==> src/rtl/shift_sequencer.sv <==
// Multi-cycle shifter/rotator: accepts one request, shifts by at most MAXSTEP
// bits per cycle, then presents the result until the consumer takes it.
module shift_sequencer #(
    parameter int WIDTH   = 8,
    parameter int MAXSTEP = 4
) (
    input  logic             clk,
    input  logic             nrst,
    input  logic             in_valid,
    output logic             in_ready,
    input  logic [WIDTH-1:0] i,
    input  logic [4:0]       n,
    input  logic             lr,
    input  logic             ar,
    input  logic             rot,
    output logic             out_valid,
    input  logic             out_ready,
    output logic [WIDTH-1:0] o,
    output logic             busy
);

    typedef enum logic [1:0] {
        IDLE,
        SHIFT,
        DONE
    } state_t;

    localparam logic [5:0] LP_W6    = 6'(WIDTH);
    localparam logic [5:0] LP_MASK6 = 6'(WIDTH - 1);
    localparam logic [5:0] LP_MAX6  = 6'(MAXSTEP);

    state_t           r_state, w_state_nxt;
    logic [WIDTH-1:0] r_data, w_data_nxt, w_shifted;
    logic [5:0]       r_rem, w_rem_nxt;
    logic [5:0]       w_n6, w_eff, w_step;
    logic             r_lr, r_rot, r_fill;
    logic             w_lr_nxt, w_rot_nxt, w_fill_nxt;

    // Effective amount and one per-cycle step, built from single-bit shifts.
    always_comb begin
        w_n6 = {1'b0, n};
        if (rot)
            w_eff = w_n6 & LP_MASK6;
        else if (w_n6 > LP_W6)
            w_eff = LP_W6;
        else
            w_eff = w_n6;

        w_step    = (r_rem > LP_MAX6) ? LP_MAX6 : r_rem;
        w_shifted = r_data;
        for (int unsigned k = 0; k < MAXSTEP; k++) begin
            if (6'(k) < w_step) begin
                if (r_lr)
                    w_shifted = {w_shifted[WIDTH-2:0], r_rot & w_shifted[WIDTH-1]};
                else
                    w_shifted = {(r_rot ? w_shifted[0] : r_fill), w_shifted[WIDTH-1:1]};
            end
        end
    end

    always_comb begin
        w_state_nxt = r_state;
        w_data_nxt  = r_data;
        w_rem_nxt   = r_rem;
        w_lr_nxt    = r_lr;
        w_rot_nxt   = r_rot;
        w_fill_nxt  = r_fill;
        case (r_state)
            IDLE: begin
                if (in_valid) begin
                    w_data_nxt  = i;
                    w_lr_nxt    = lr;
                    w_rot_nxt   = rot;
                    w_fill_nxt  = ar & ~lr & ~rot & i[WIDTH-1];
                    w_rem_nxt   = w_eff;
                    w_state_nxt = (w_eff == '0) ? DONE : SHIFT;
                end
            end
            SHIFT: begin
                w_data_nxt = w_shifted;
                w_rem_nxt  = r_rem - w_step;
                if (r_rem == w_step)
                    w_state_nxt = DONE;
            end
            DONE: begin
                if (out_ready)
                    w_state_nxt = IDLE;
            end
            default: w_state_nxt = IDLE;
        endcase
    end

    always_ff @(posedge clk) begin
        if (!nrst) begin
            r_state <= IDLE;
            r_data  <= '0;
            r_rem   <= '0;
            r_lr    <= 1'b0;
            r_rot   <= 1'b0;
            r_fill  <= 1'b0;
        end else begin
            r_state <= w_state_nxt;
            r_data  <= w_data_nxt;
            r_rem   <= w_rem_nxt;
            r_lr    <= w_lr_nxt;
            r_rot   <= w_rot_nxt;
            r_fill  <= w_fill_nxt;
        end
    end

    assign in_ready  = (r_state == IDLE);
    assign out_valid = (r_state == DONE);
    assign busy      = (r_state != IDLE);
    assign o         = r_data;

endmodule
==> config.mk <==
export PLATFORM = ihp-sg13g2
export DESIGN_NAME = shift_sequencer
export DESIGN_NICKNAME = d
export VERILOG_FILES = /design/src/rtl/shift_sequencer.sv
export SDC_FILE = /design/constraint.sdc
export NUM_CORES = 1
export LEC_CHECK = 0
export ABC_AREA = 1
export BUFFER_PORTS_ARGS = -buffer_cell sg13g2_buf_2
export CAP_MARGIN = 0
export CORE_MARGIN = 25
export CORE_UTILIZATION = 40
export CTS_BUF_LIST = sg13g2_buf_8
export CTS_CLUSTER_SIZE = 4
export DETAILED_ROUTE_END_ITERATION = 12
export MAX_ROUTING_LAYER = Metal4
export SLEW_MARGIN = 40
export SYNTH_ARGS = -nofsm -noshare
export SYNTH_HDL_FRONTEND = slang
export SYNTH_SLANG_ARGS = --single-unit
export TNS_END_PERCENT = 10
==> constraint.sdc <==
create_clock -name clk -period 1.2 [get_ports clk]
set_clock_uncertainty 0.05 [all_clocks]
set_input_delay 0.06 -clock clk [delete_from_list [all_inputs] [get_ports clk]]
set_output_delay 0.06 -clock clk [all_outputs]
set_load 0.005 [all_outputs]
# Yosys cells after proc, flatten, opt, wreduce, memory -nomap -nowiden
# Cells that the tools add are included.
[classes]
bitwise = 9
muxes = 24
reduce_logical = 7
n_lt_le_gt_ge = 6
addsub = 1
shifts = 0
multipliers = 0
eq_ne = 6
div_mod_pow = 0
[ops]
columns = ["operator", "n"]
rows = [
  ["8-bit 2-to-1 mux", 9],
  ["6-bit 2-to-1 mux", 3],
  ["8-bit one-hot mux with 2 select lines", 1],
  ["1-bit by 6-bit < comparator with 1-bit output (first input constant)", 2],
  ["2-bit by 6-bit < comparator with 1-bit output (first input constant)", 2],
  ["6-bit one-hot mux with 2 select lines", 1],
  ["2-bit 2-to-1 mux", 4],
  ["1-bit bitwise AND", 7],
  ["6-bit equality test", 1],
  ["6-bit by 3-bit > comparator with 1-bit output (second input constant)", 1],
  ["6-bit logical NOT", 1],
  ["2-bit one-hot mux with 3 select lines", 1],
  ["6-bit subtractor", 1],
  ["5-bit by 4-bit > comparator with 1-bit output (second input constant)", 1],
  ["5-bit 2-to-1 mux", 1],
  ["1-bit 2-to-1 mux", 4],
  ["2-bit inequality test (second input constant)", 2],
  ["2-bit AND reduction", 2],
  ["2-bit nonzero test", 2],
  ["3-bit AND reduction", 1],
  ["2-bit by 1-bit equality test with 1-bit output (second input constant)", 1],
  ["2-bit equality test (second input constant)", 1],
  ["2-bit logical NOT", 1],
  ["2-bit by 1-bit inequality test with 1-bit output (second input constant)", 1],
  ["1-bit inverter", 2],
]
[totals]
inputBits = 20
register_bits = 19
word_cells = 59
mem_bits_ro = 0
out_inout_bits = 11
memories = 0
latchBits = 0
mem_bits_rw = 0

# Longest topological paths before layout
# Gate-level depths: netlist of the first run.
[logic_depth]
ltp_word = 14
depth_mapped = 17
mapped_depth_nobuf = 16

# Worst setup path after synthesis of the first run
# No wires, ideal clock.
[synth_timing]
kind = "reg2reg"
start = "reg r_rem[2]"
end = "reg r_data[1] (netlist: o[1])"
setup_time_ps = 125
t_required_ps = 1025
arrival_time_ps = 1167
slack_ps = -143
path_buffers = 1
period_less_slack_ps = 1343
path_stages_with_launch = 15
path_cell_list = "dfrbpq_1 nor2_2 nand2_2 nor2b_2 buf_8 nand2_2 nand3_1 nand3_1 nand3_1 nand3_1 nand3_1 nand3_1 nand2_1 nand2_1 a21oi_2"
[synth_between]
elab_chain_len = 13
word_cells_on_any_way = 17
cone_classes = "5 x order compare; 10 x mux; 2 x bitwise"
[synth_rtl]
columns = ["element", "line_no", "source"]
rows = [
  ["start: declaration", "34", "logic [5:0] r_rem, w_rem_nxt;"],
  ["start signal: assignment", "104", "r_rem <= w_rem_nxt;"],
  ["6-bit by 3-bit > comparator with 1-bit output", "49", "w_step = (r_rem > LP_MAX6) ? LP_MAX6 : r_rem;"],
  ["6-bit 2-to-1 mux (*)", "49", ""],
  ["1-bit by 6-bit < comparator with 1-bit output", "52", "if (6'(k) < w_step) begin"],
  ["8-bit 2-to-1 mux", "52", ""],
  ["1-bit 2-to-1 mux", "56", "w_shifted = {(r_rot ? w_shifted[0] : r_fill), w_shifted[WIDTH-1:1]};"],
  ["8-bit 2-to-1 mux", "53", "if (r_lr)"],
  ["8-bit 2-to-1 mux", "52", ""],
  ["1-bit bitwise AND", "54", "w_shifted = {w_shifted[WIDTH-2:0], r_rot & w_shifted[WIDTH-1]};"],
  ["8-bit 2-to-1 mux", "53", ""],
  ["8-bit 2-to-1 mux", "52", ""],
  ["8-bit 2-to-1 mux", "53", ""],
  ["8-bit 2-to-1 mux (*)", "52", ""],
  ["8-bit one-hot mux with 2 select lines (*)", "68", "case (r_state)"],
  ["end signal: assignment", "103", "r_data <= w_data_nxt;"],
  ["end: declaration", "33", "logic [WIDTH-1:0] r_data, w_data_nxt, w_shifted;"],
]
# Every way passes the cells marked *; elsewhere a longest branch is shown, timed or not.
# A chain may end at the register's enable or synchronous reset.

# Worst setup path after layout of the first run
[layout_timing]
start = "reg r_rem[3]"
end = "reg r_data[3] (netlist: o[3])"
[layout_between]
elab_chain_len = 11
word_cells_on_any_way = 14
cone_classes = "5 x order compare; 9 x mux"
[layout_rtl]
columns = ["element", "line_no"]
rows = [
  ["6-bit by 3-bit > comparator with 1-bit output", "49"],
  ["6-bit 2-to-1 mux (*)", "49"],
  ["1-bit by 6-bit < comparator with 1-bit output", "52"],
  ["8-bit 2-to-1 mux", "52"],
  ["8-bit 2-to-1 mux", "53"],
  ["8-bit 2-to-1 mux", "52"],
  ["8-bit 2-to-1 mux", "53"],
  ["8-bit 2-to-1 mux", "52"],
  ["8-bit 2-to-1 mux", "53"],
  ["8-bit 2-to-1 mux (*)", "52"],
  ["8-bit one-hot mux with 2 select lines (*)", "68"],
]
# Marks and branches as above.

==> results of run 1 <==
==> state kept, by name, summed over array words and instances (netlist names) <==
signal and cells:
r_fill 1, r_state 2, r_lr 1, r_rem 6, r_rot 1, o 8
==> tightest hold or removal path, delay by kind of cell <==
kind                   cells  cell delay [ns]
and+or+nand+nor            1             0.04
buffers and inverters      1             0.06
AOI/OAI and AO/OA          1             0.06
==> area by class of cell <==
type                    count  area share [%]
inverters                  31            3.60
clock inverters             2           0.225
multi-input cells         265            49.8
repair buffers            121            21.6
flip-flops and latches     19            19.5
tie cells                  19            2.85
clock buffers               5            2.44
==> final timing paths <==
check,endpoint,cells past startpoint,start,slack (ns)
worst min register to register,r_state[1],1,r_state[1],0.29
worst max register to register,o[3],15,r_rem[3],-0.36
worst max-delay path,o[3],15,r_rem[3],-0.36
worst min-delay path,r_rem[2],3,n[2],0.06
==> per-stage QoR <==
step | TNS, ns | util (%) | hold slack [ns] | std cells
6_report | -2.56 | 56.7 | 0.0603 | 462
5_1_grt | -3.79 | 56.7 | 0.0658 | 462
4_1_cts | -2.75 | 54.8 | 0.0510 | 457
3_5_place_dp | -3.02 | 52.4 | 0.206 | 445
3_3_place_gp | -2.83 | 52.4 | 0.202 | 445
2_1_floorplan | -0.862 | - | 0.0971 | 348
==> what timing repair did <==
item                                    CTS  global route
setup buffers                             5             5
endpoints found under the setup margin   10            14
hold buffers                              0             0
cloned                                    0             0
pin swaps                                16            30
gates resized for setup                  10            26
==> power groups by stage <==
stage	registers, W	logic [W]	clock network (W)
after floorplan	0.00103	0.000997	0
after global placement	0.00104	0.00150	0
after detailed placement	0.00104	0.00151	0
after CTS	0.00103	0.00157	0.000509
after global routing	0.00105	0.00190	0.000540
final	0.00104	0.00172	0.000499
==> logic make-up (layout without fill, tap and decap cells) <==
| family | count (synthesis) | count (layout) |
|---|---|---|
| other | 1 | 19 |
| AOI/OAI and AO/OA | 59 | 59 |
| buffers and inverters | 45 | 159 |
| DFF | 19 | 19 |
| and+or+nand+nor | 206 | 206 |
==> metal layers <==
metal	wire, microns	share of wire (%)
Metal5	0	0
Metal4	380	4.1
Metal3	4240	45
Metal2	4770	51
==> cells in the final DEF, fill, tap and decap left out, drive strengths merged, types with 4 or more instances in the layout <==
cell / synthesis / layout
buf: 14 / 126
nand2: 98 / 98
nand3: 68 / 68
a21oi: 34 / 34
inv: 31 / 33
nor2: 20 / 20
o21ai: 19 / 19
tiehi: 1 / 19
dfrbpq: 19 / 19
nor3: 6 / 6
nor2b: 6 / 6
nand2b: 5 / 5
a21o: 4 / 4
==> summary by stage, run 1 <==
STA
The portion of the clock cycle consumed by the worst path in the final layout is 130%. Derived from the worst setup path, the maximum achievable clock frequency is 642 MHz. Setup repair after global routing could not meet its margin everywhere. After layout, the worst setup slack is -0.357 ns. The count of endpoints failing setup in the final report is 8. At the pin with the least slew margin, the transition time is about 0.22 ns. Measured against its own limit, the worst slew margin works out to between 90% and 100%. The number of max-fanout violations in the final report is 0. The number of pins with negative max-slew slack in the final report is 0.

The number of hold-slack violations in the final timing report came to 0. Counting I/O delays and the setup requirement, the final critical path takes roughly 1.6 ns.

Synth
Counting flops and latches in the post-synthesis netlist gives 19. For this run, the number of Yosys warnings is 1. Summing the areas of all xor and xnor instances in the mapped netlist gives 0% of the synthesized area. The synthesized netlist cell count is 330. Summing the areas of all compound-gate instances in the mapped netlist gives 15.9% of the synthesized area. The dominant cell by count in the synthesized netlist is nand2_1.

The post-synth design cell area is roughly 3600 sq um. Among all flip-flop cells after synthesis, the most frequent one is dfrbpq_1. After synthesis, the largest area contributor takes up between 20% and 30% of total cell area. The share of cell area taken by muxes after synthesis is 0%. The combinational family with the most area after synthesis is simple AND/OR/NAND/NOR gates. The count of cell types in the netlist is 25. The sequential area share after synthesis is 26.0%.

After Yosys synthesis, and, or, nand and nor cells account for between 40% and 50% of the synthesized area. The biggest area contributor in the post-synthesis netlist is dfrbpq_1. After synthesis, the most frequently instantiated cells are nand2_1 (86), nand3_1 (68), a21oi_1 (31), inv_1 (30). After synthesis, the cell types taking the most area are dfrbpq_1 (26%), nand2_1 (17%), nand3_1 (17%), a21oi_1 (7.9%), o21ai_1 (4.8%). Each instance of the synthesized netlist takes up on average around 11 sq um.

Floorplanning
The die footprint is 20,900 sq um. The starting density of the core is between 40% and 50%. In this run the count of I/O pins placed on the die edge is 31. The cell row count is 24.

The core area is around 8500 sq um. The flow inserted 0 tap cells. From bottom edge to top edge, the die measures ~140 microns. The chip width is about 140 microns.

Final layout
The diode insertion count for antenna repair is 0. The area of all sequential standard cells is ~940 sq um. The filler cell count is roughly 530.

The proportion of layout cells with a drive suffix above 1 is 23.6%. With fillers left out, the area of the finished cells amounts to between 4000 and 5000 sq um. The area growth from synthesis to layout is 35.0%.

The area used by multi-input combinational logic is between 2000 and 2500 sq um. The final layout contains about 480 nets.

Place
The count of buffers inserted at the top-level ports is 30. The HPWL after detailed placement is approximately 7.7 mm. Once placement finished, the instance area stood at between 4000 and 5000 sq um. The worst setup slack after placement is -0.407 ns. At the end of routability-driven placement, the weighted congestion stood at 0.618.

Detailed routing
The final layout contains routed wiring with a total length of roughly 9.4 mm. In the routed design, unresolved DRC markers number 0. The count of TritonRoute iterations in the first routing pass is 4. The number of routed nets with antenna violations is 0. After detailed routing, the average wire length per cell comes to ~20 microns.

The total via count after detailed routing is between 2,000 and 3,000. The routed via count divided by cell count is 5.47. The first-iteration detailed-routing DRC count is between 100 and 150.

Critical path
The critical path launch point type is a flip-flop. The worst endpoint required time is around 1.2 ns. The highest-delay cell along the critical path is dfrbpq_2. The critical path is of the reg -> reg type. The worst endpoint data arrival time is 1.53 ns. Counting stages on the worst path, the most repeated cell is nand3_1. Along the worst path, the maximum fanout reaches 6. The signal on the critical path passes through nor2_2 > nand3_1 > buf_4 > buf_8 > buf_8 > nand2_2 > nand3_1 > nand3_1 > nand3_1 > nand3_1 > nand3_1 > nand3_1 > nand2_1 > nand2b_2 > a21oi_2. Together, buffers and inverters on the worst path number 3. The cell type group with the largest total delay on the critical path is simple AND/OR/NAND/NOR gates. The largest stage delay on the critical path is approximately 0.18 ns. STA classifies the critical path endpoint as a flip-flop.

Global route
The first-pass GRT wire length is ~15 mm. The number of antenna violations at the first check in global routing was 0. In the global route stage, Metal3 resource usage came out at 10.1%. For this run, global-route usage on Metal4 was measured as less than 1%.

The final global-route overflow total is 0. Across every metal layer, demand over resource in global routing totals between 8 and 9%. The Metal2 usage in global routing is 14.8%. The most heavily used metal layer in global routing is Metal2.

The number of global-route vias before repair is 2,555. Entering global routing, the biggest net connects 9 pins.

Pwr
Overall power consumption after layout is estimated at about 0.0033 W. The net switching power of the design is roughly 0.0012 W. The sequential share of power is 31.8%.

VDD sags by at most roughly 6.0 mV. For this design the static power due to leakage is approximately 250 nW. The internal portion of the total power is 0.00202 W.

In this run the power density over the cells is slightly below 700 nW/um^2. The switching share of power is between 30 and 40%. In this run, the clock network consumes 15.4% of the power. The combinational share of power is a little over half.

Clock tree
Clock-pin slew was measured on the worst setup and hold paths at 0.03 ns. The H-tree level count is 2. Clock tree synthesis found a total of 19 sinks. Buffers inserted during clock tree synthesis total 5. The tree is rooted in a buf_8. The worst-case clock buffer depth is 2.

TritonCTS built the clock tree. The insertion delay to the later sink of the worst-skew pair is around 0.14 ns.

Worst hold path
The worst hold path belongs to the class in -> reg.

Run status
The flow ran to the end, but the final reports show violations. The final reports fail on setup timing.

Job
The number of violations of the max-capacitance limit is 0.
Note: power is estimated with default switching activity, not from simulation.
==> run 2: changes to the inputs <==
PLACE_DENSITY = 0.71   (was unset)
==> summary by stage, run 2 (synthesis gave the netlist of run 1 again) <==
Critical path
The largest stage delay on the critical path was 0.19 ns (about the same). The critical path launch point type is a flip-flop. The count of cells along the worst register-to-register path is 16 (+1). By startpoint and endpoint, the worst setup path is classified as reg -> reg. In this run the critical register-to-register path is captured at o[2]. STA classifies the critical path endpoint as a flip-flop. The worst endpoint data arrival time came to 1.49 ns (-0.04 ns). The maximum fanout count along the critical path is 3 (-3). The highest-delay cell along the critical path is dfrbpq_1.

The cell type group with the largest total delay on the critical path is simple AND/OR/NAND/NOR gates. The beginning of the worst register-to-register path is r_rem[0]. The worst path buffer plus inverter count is 2 (-1).

The worst endpoint required time is 1.16 ns (about the same). Traced cell by cell, the critical path runs through nor2_2 > nor2b_2 > buf_2 > nand2_2 > nand2_2 > nand2_2 > nand2_2 > nand2_2 > nand2_1 > nand3_1 > buf_1 > nand3_1 > nand3_1 > nand2_1 > nand2b_1 > a21oi_1. The slack of the worst reg-to-reg path came to -0.33 ns (+0.03 ns).

The most prevalent standard cell on the critical path is nand2_2.

Final layout
The proportion of layout cells with a drive suffix above 1 is 20.6% (-3.0 points). The library cells used most frequently in the layout, excluding fill and tap cells, are buf_1 (81), nand2_1 (76), nand3_1 (68), buf_2 (41), inv_1 (31). The final core utilization is 56.9% (+0.21 points). The flip-flop count of the largest register after layout was 8 (unchanged). Relative to the synthesized area, the layout overhead comes to 35.5%. The number of nets in the final layout is 490 (+1.7%).

The diode insertion count for antenna repair was 0 (unchanged). The library cell used most frequently in the layout, excluding fill and tap cells, is buf_1.

STA
The upper clock frequency limit is 654 MHz (+1.9%). The worst slack on hold paths is 0.0604 ns (+0.0000160 ns). The count of endpoints failing setup in the final report is 10 (+2). The number of hold-slack violations in the final timing report is 0 (unchanged). Setup repair after global routing could not meet its margin everywhere. The number of pins with negative max-slew slack in the final report is 0 (unchanged). The portion of the clock cycle consumed by the worst path in the final layout is 127% (-2.4 points). The post-layout minimum cycle time is 1.53 ns (-0.0285 ns).

The final setup slack of the worst path is -0.329 ns (+0.0285 ns). The number of max-fanout violations in the final report is 0 (unchanged). The max-slew headroom at the worst pin is 91.2% (-0.14 points). The slew of the pin with the lowest slew margin is 0.222 ns (+0.00345 ns).

Pwr
The leakage power is 248 nW (-0.82%). The peak supply drop is 21.0 mV (+250%). The power density normalized to cell area was 663 nW/um^2 (-1.4%).

Place
The count of buffers inserted at the top-level ports was 30 (unchanged). The worst setup slack after placement came to -0.308 ns (+0.0984 ns). The weighted congestion at the end of routability-driven global placement is 0.639 (+3.3%). The detailed placer's ending HPWL is 7.92 mm (+3.1%).

Floorplanning
The vertical die dimension came to 145 microns (unchanged). The die footprint is 20,900 sq um (unchanged). The tap cell count is 0 (unchanged). The number of top-level design ports is 31 (unchanged). The chip width came to 145 microns (unchanged). The core area is 8530 sq um (unchanged). The cell row count is 24 (unchanged). The starting density of the core is 42.0% (unchanged).

Clock tree
The clock transition at the registers of the reported paths is 0.03 ns (about the same). The clock sink total is 19 (unchanged). The TritonCTS buffer count is 5 (unchanged). The worst-case clock buffer depth is 2 (unchanged). The number of buffers added to fix hold violations after cts is 0 (unchanged). The H-tree level count came to 2 (unchanged).

The buffer cell driving the clock tree root is buf_8. The insertion delay to the later sink of the worst-skew pair was 0.14 ns (about the same). The CTS tree is built.

Detailed routing
The count of TritonRoute iterations in the first routing pass is 4 (unchanged). The number of DRC violations after detailed routing was 0 (unchanged). The total via count after detailed routing came to 2,587 (+2.4%).

The routed via count divided by cell count came to 5.50 (+0.63%). The first-iteration detailed-routing DRC count is 130 (-6.5%). The routed wire length is 9.50 mm (+1.2%). The per-cell routed wire length was 20.2 microns (-0.50%). The number of routed nets with antenna violations is 0 (unchanged).

Global route
The final global-route overflow total is 0 (unchanged). The global routing usage on Metal4 is 0% (-0.30 points). The most heavily used metal layer in global routing is Metal2. The Metal2 usage in global routing is 15.5% (+0.71 points). The Metal3 track demand over resource in global routing is 9.66% (-0.43 points). The number of global-route vias before repair was 2,540 (-0.59%). The first-pass GRT wire length was 15.0 mm (about the same). The pin count of the biggest net entering global routing was 9 (unchanged).

The total routing resource utilization after global routing was 8.49% (-0.045 points). The number of antenna violations at the first check in global routing is 0 (unchanged).

Worst hold path
The path category of the worst min-delay check is in -> reg. The number of stages on the worst hold path was 3 (unchanged). The start point of the worst hold path is ar. The end of the worst hold path is r_fill.

Run status
The final reports fail on setup timing. The run finished, with violations left.

Job
The number of violations of the max-capacitance limit is 0 (unchanged).
-- run 2: metal layers --
metal   part of all wire, %  routed length [microns]
Metal5                    0                        0
Metal4                  4.2                      403
Metal2                   51                     4890
Metal3                   44                     4210
-- run 2: how the worst max path moves through the flow --
| stage | slack [ns] | from | cells past startpoint | endpoint |
|---|---|---|---|---|
| after floorplan | -0.12 | r_rem[3] | 16 | o[1] |
| after global placement | -0.28 | r_rem[0] | 16 | o[1] |
| after detailed placement | -0.31 | r_rem[5] | 17 | o[2] |
| after CTS | -0.30 | r_rem[4] | 14 | o[4] |
| after global routing | -0.46 | r_rem[5] | 14 | o[4] |
| final | -0.33 | r_rem[0] | 16 | o[2] |
-- run 2: what timing repair did --
action	in CTS	in global routing
resized for setup	7	15
setup buffers	1	2
endpoints found under the setup margin	12	13
pin swaps	14	16
-- run 2: area by class of cell --
type | instances | area [sq um]
clock buffer | 5 | 118
clock inverter | 2 | 10.9
fill | 542 | 3680
inverter | 31 | 172
multi-input combinational | 265 | 2370
sequential | 19 | 938
tie | 19 | 138
timing repair buffer | 129 | 1110
-- run 2: stage by stage --
step	instances	total power, W	cell area (sq um)	setup TNS [ns]
final	470	0.00322	4850	-2.57
after global routing	470	0.00345	4850	-3.83
after CTS	468	0.00316	4780	-2.48
after detailed placement	460	0.00263	4620	-2.68
after global placement	460	0.00260	4620	-2.32
after floorplan	348	0.00203	3730	-0.862
-- run 2: tightest hold or removal path: cells and delay by family --
| kind | cells | cell delay [ns] |
|---|---|---|
| compound gates | 1 | 0.05 |
| simple gates | 1 | 0.04 |
| buf+inv | 1 | 0.06 |
-- run 2: power breakdown --
part           switching [W]  total, W  internal [W]
sequential         0.0000546   0.00103      0.000975
combinational       0.000967   0.00169      0.000727
clock               0.000181  0.000493      0.000312
total                0.00120   0.00322       0.00201
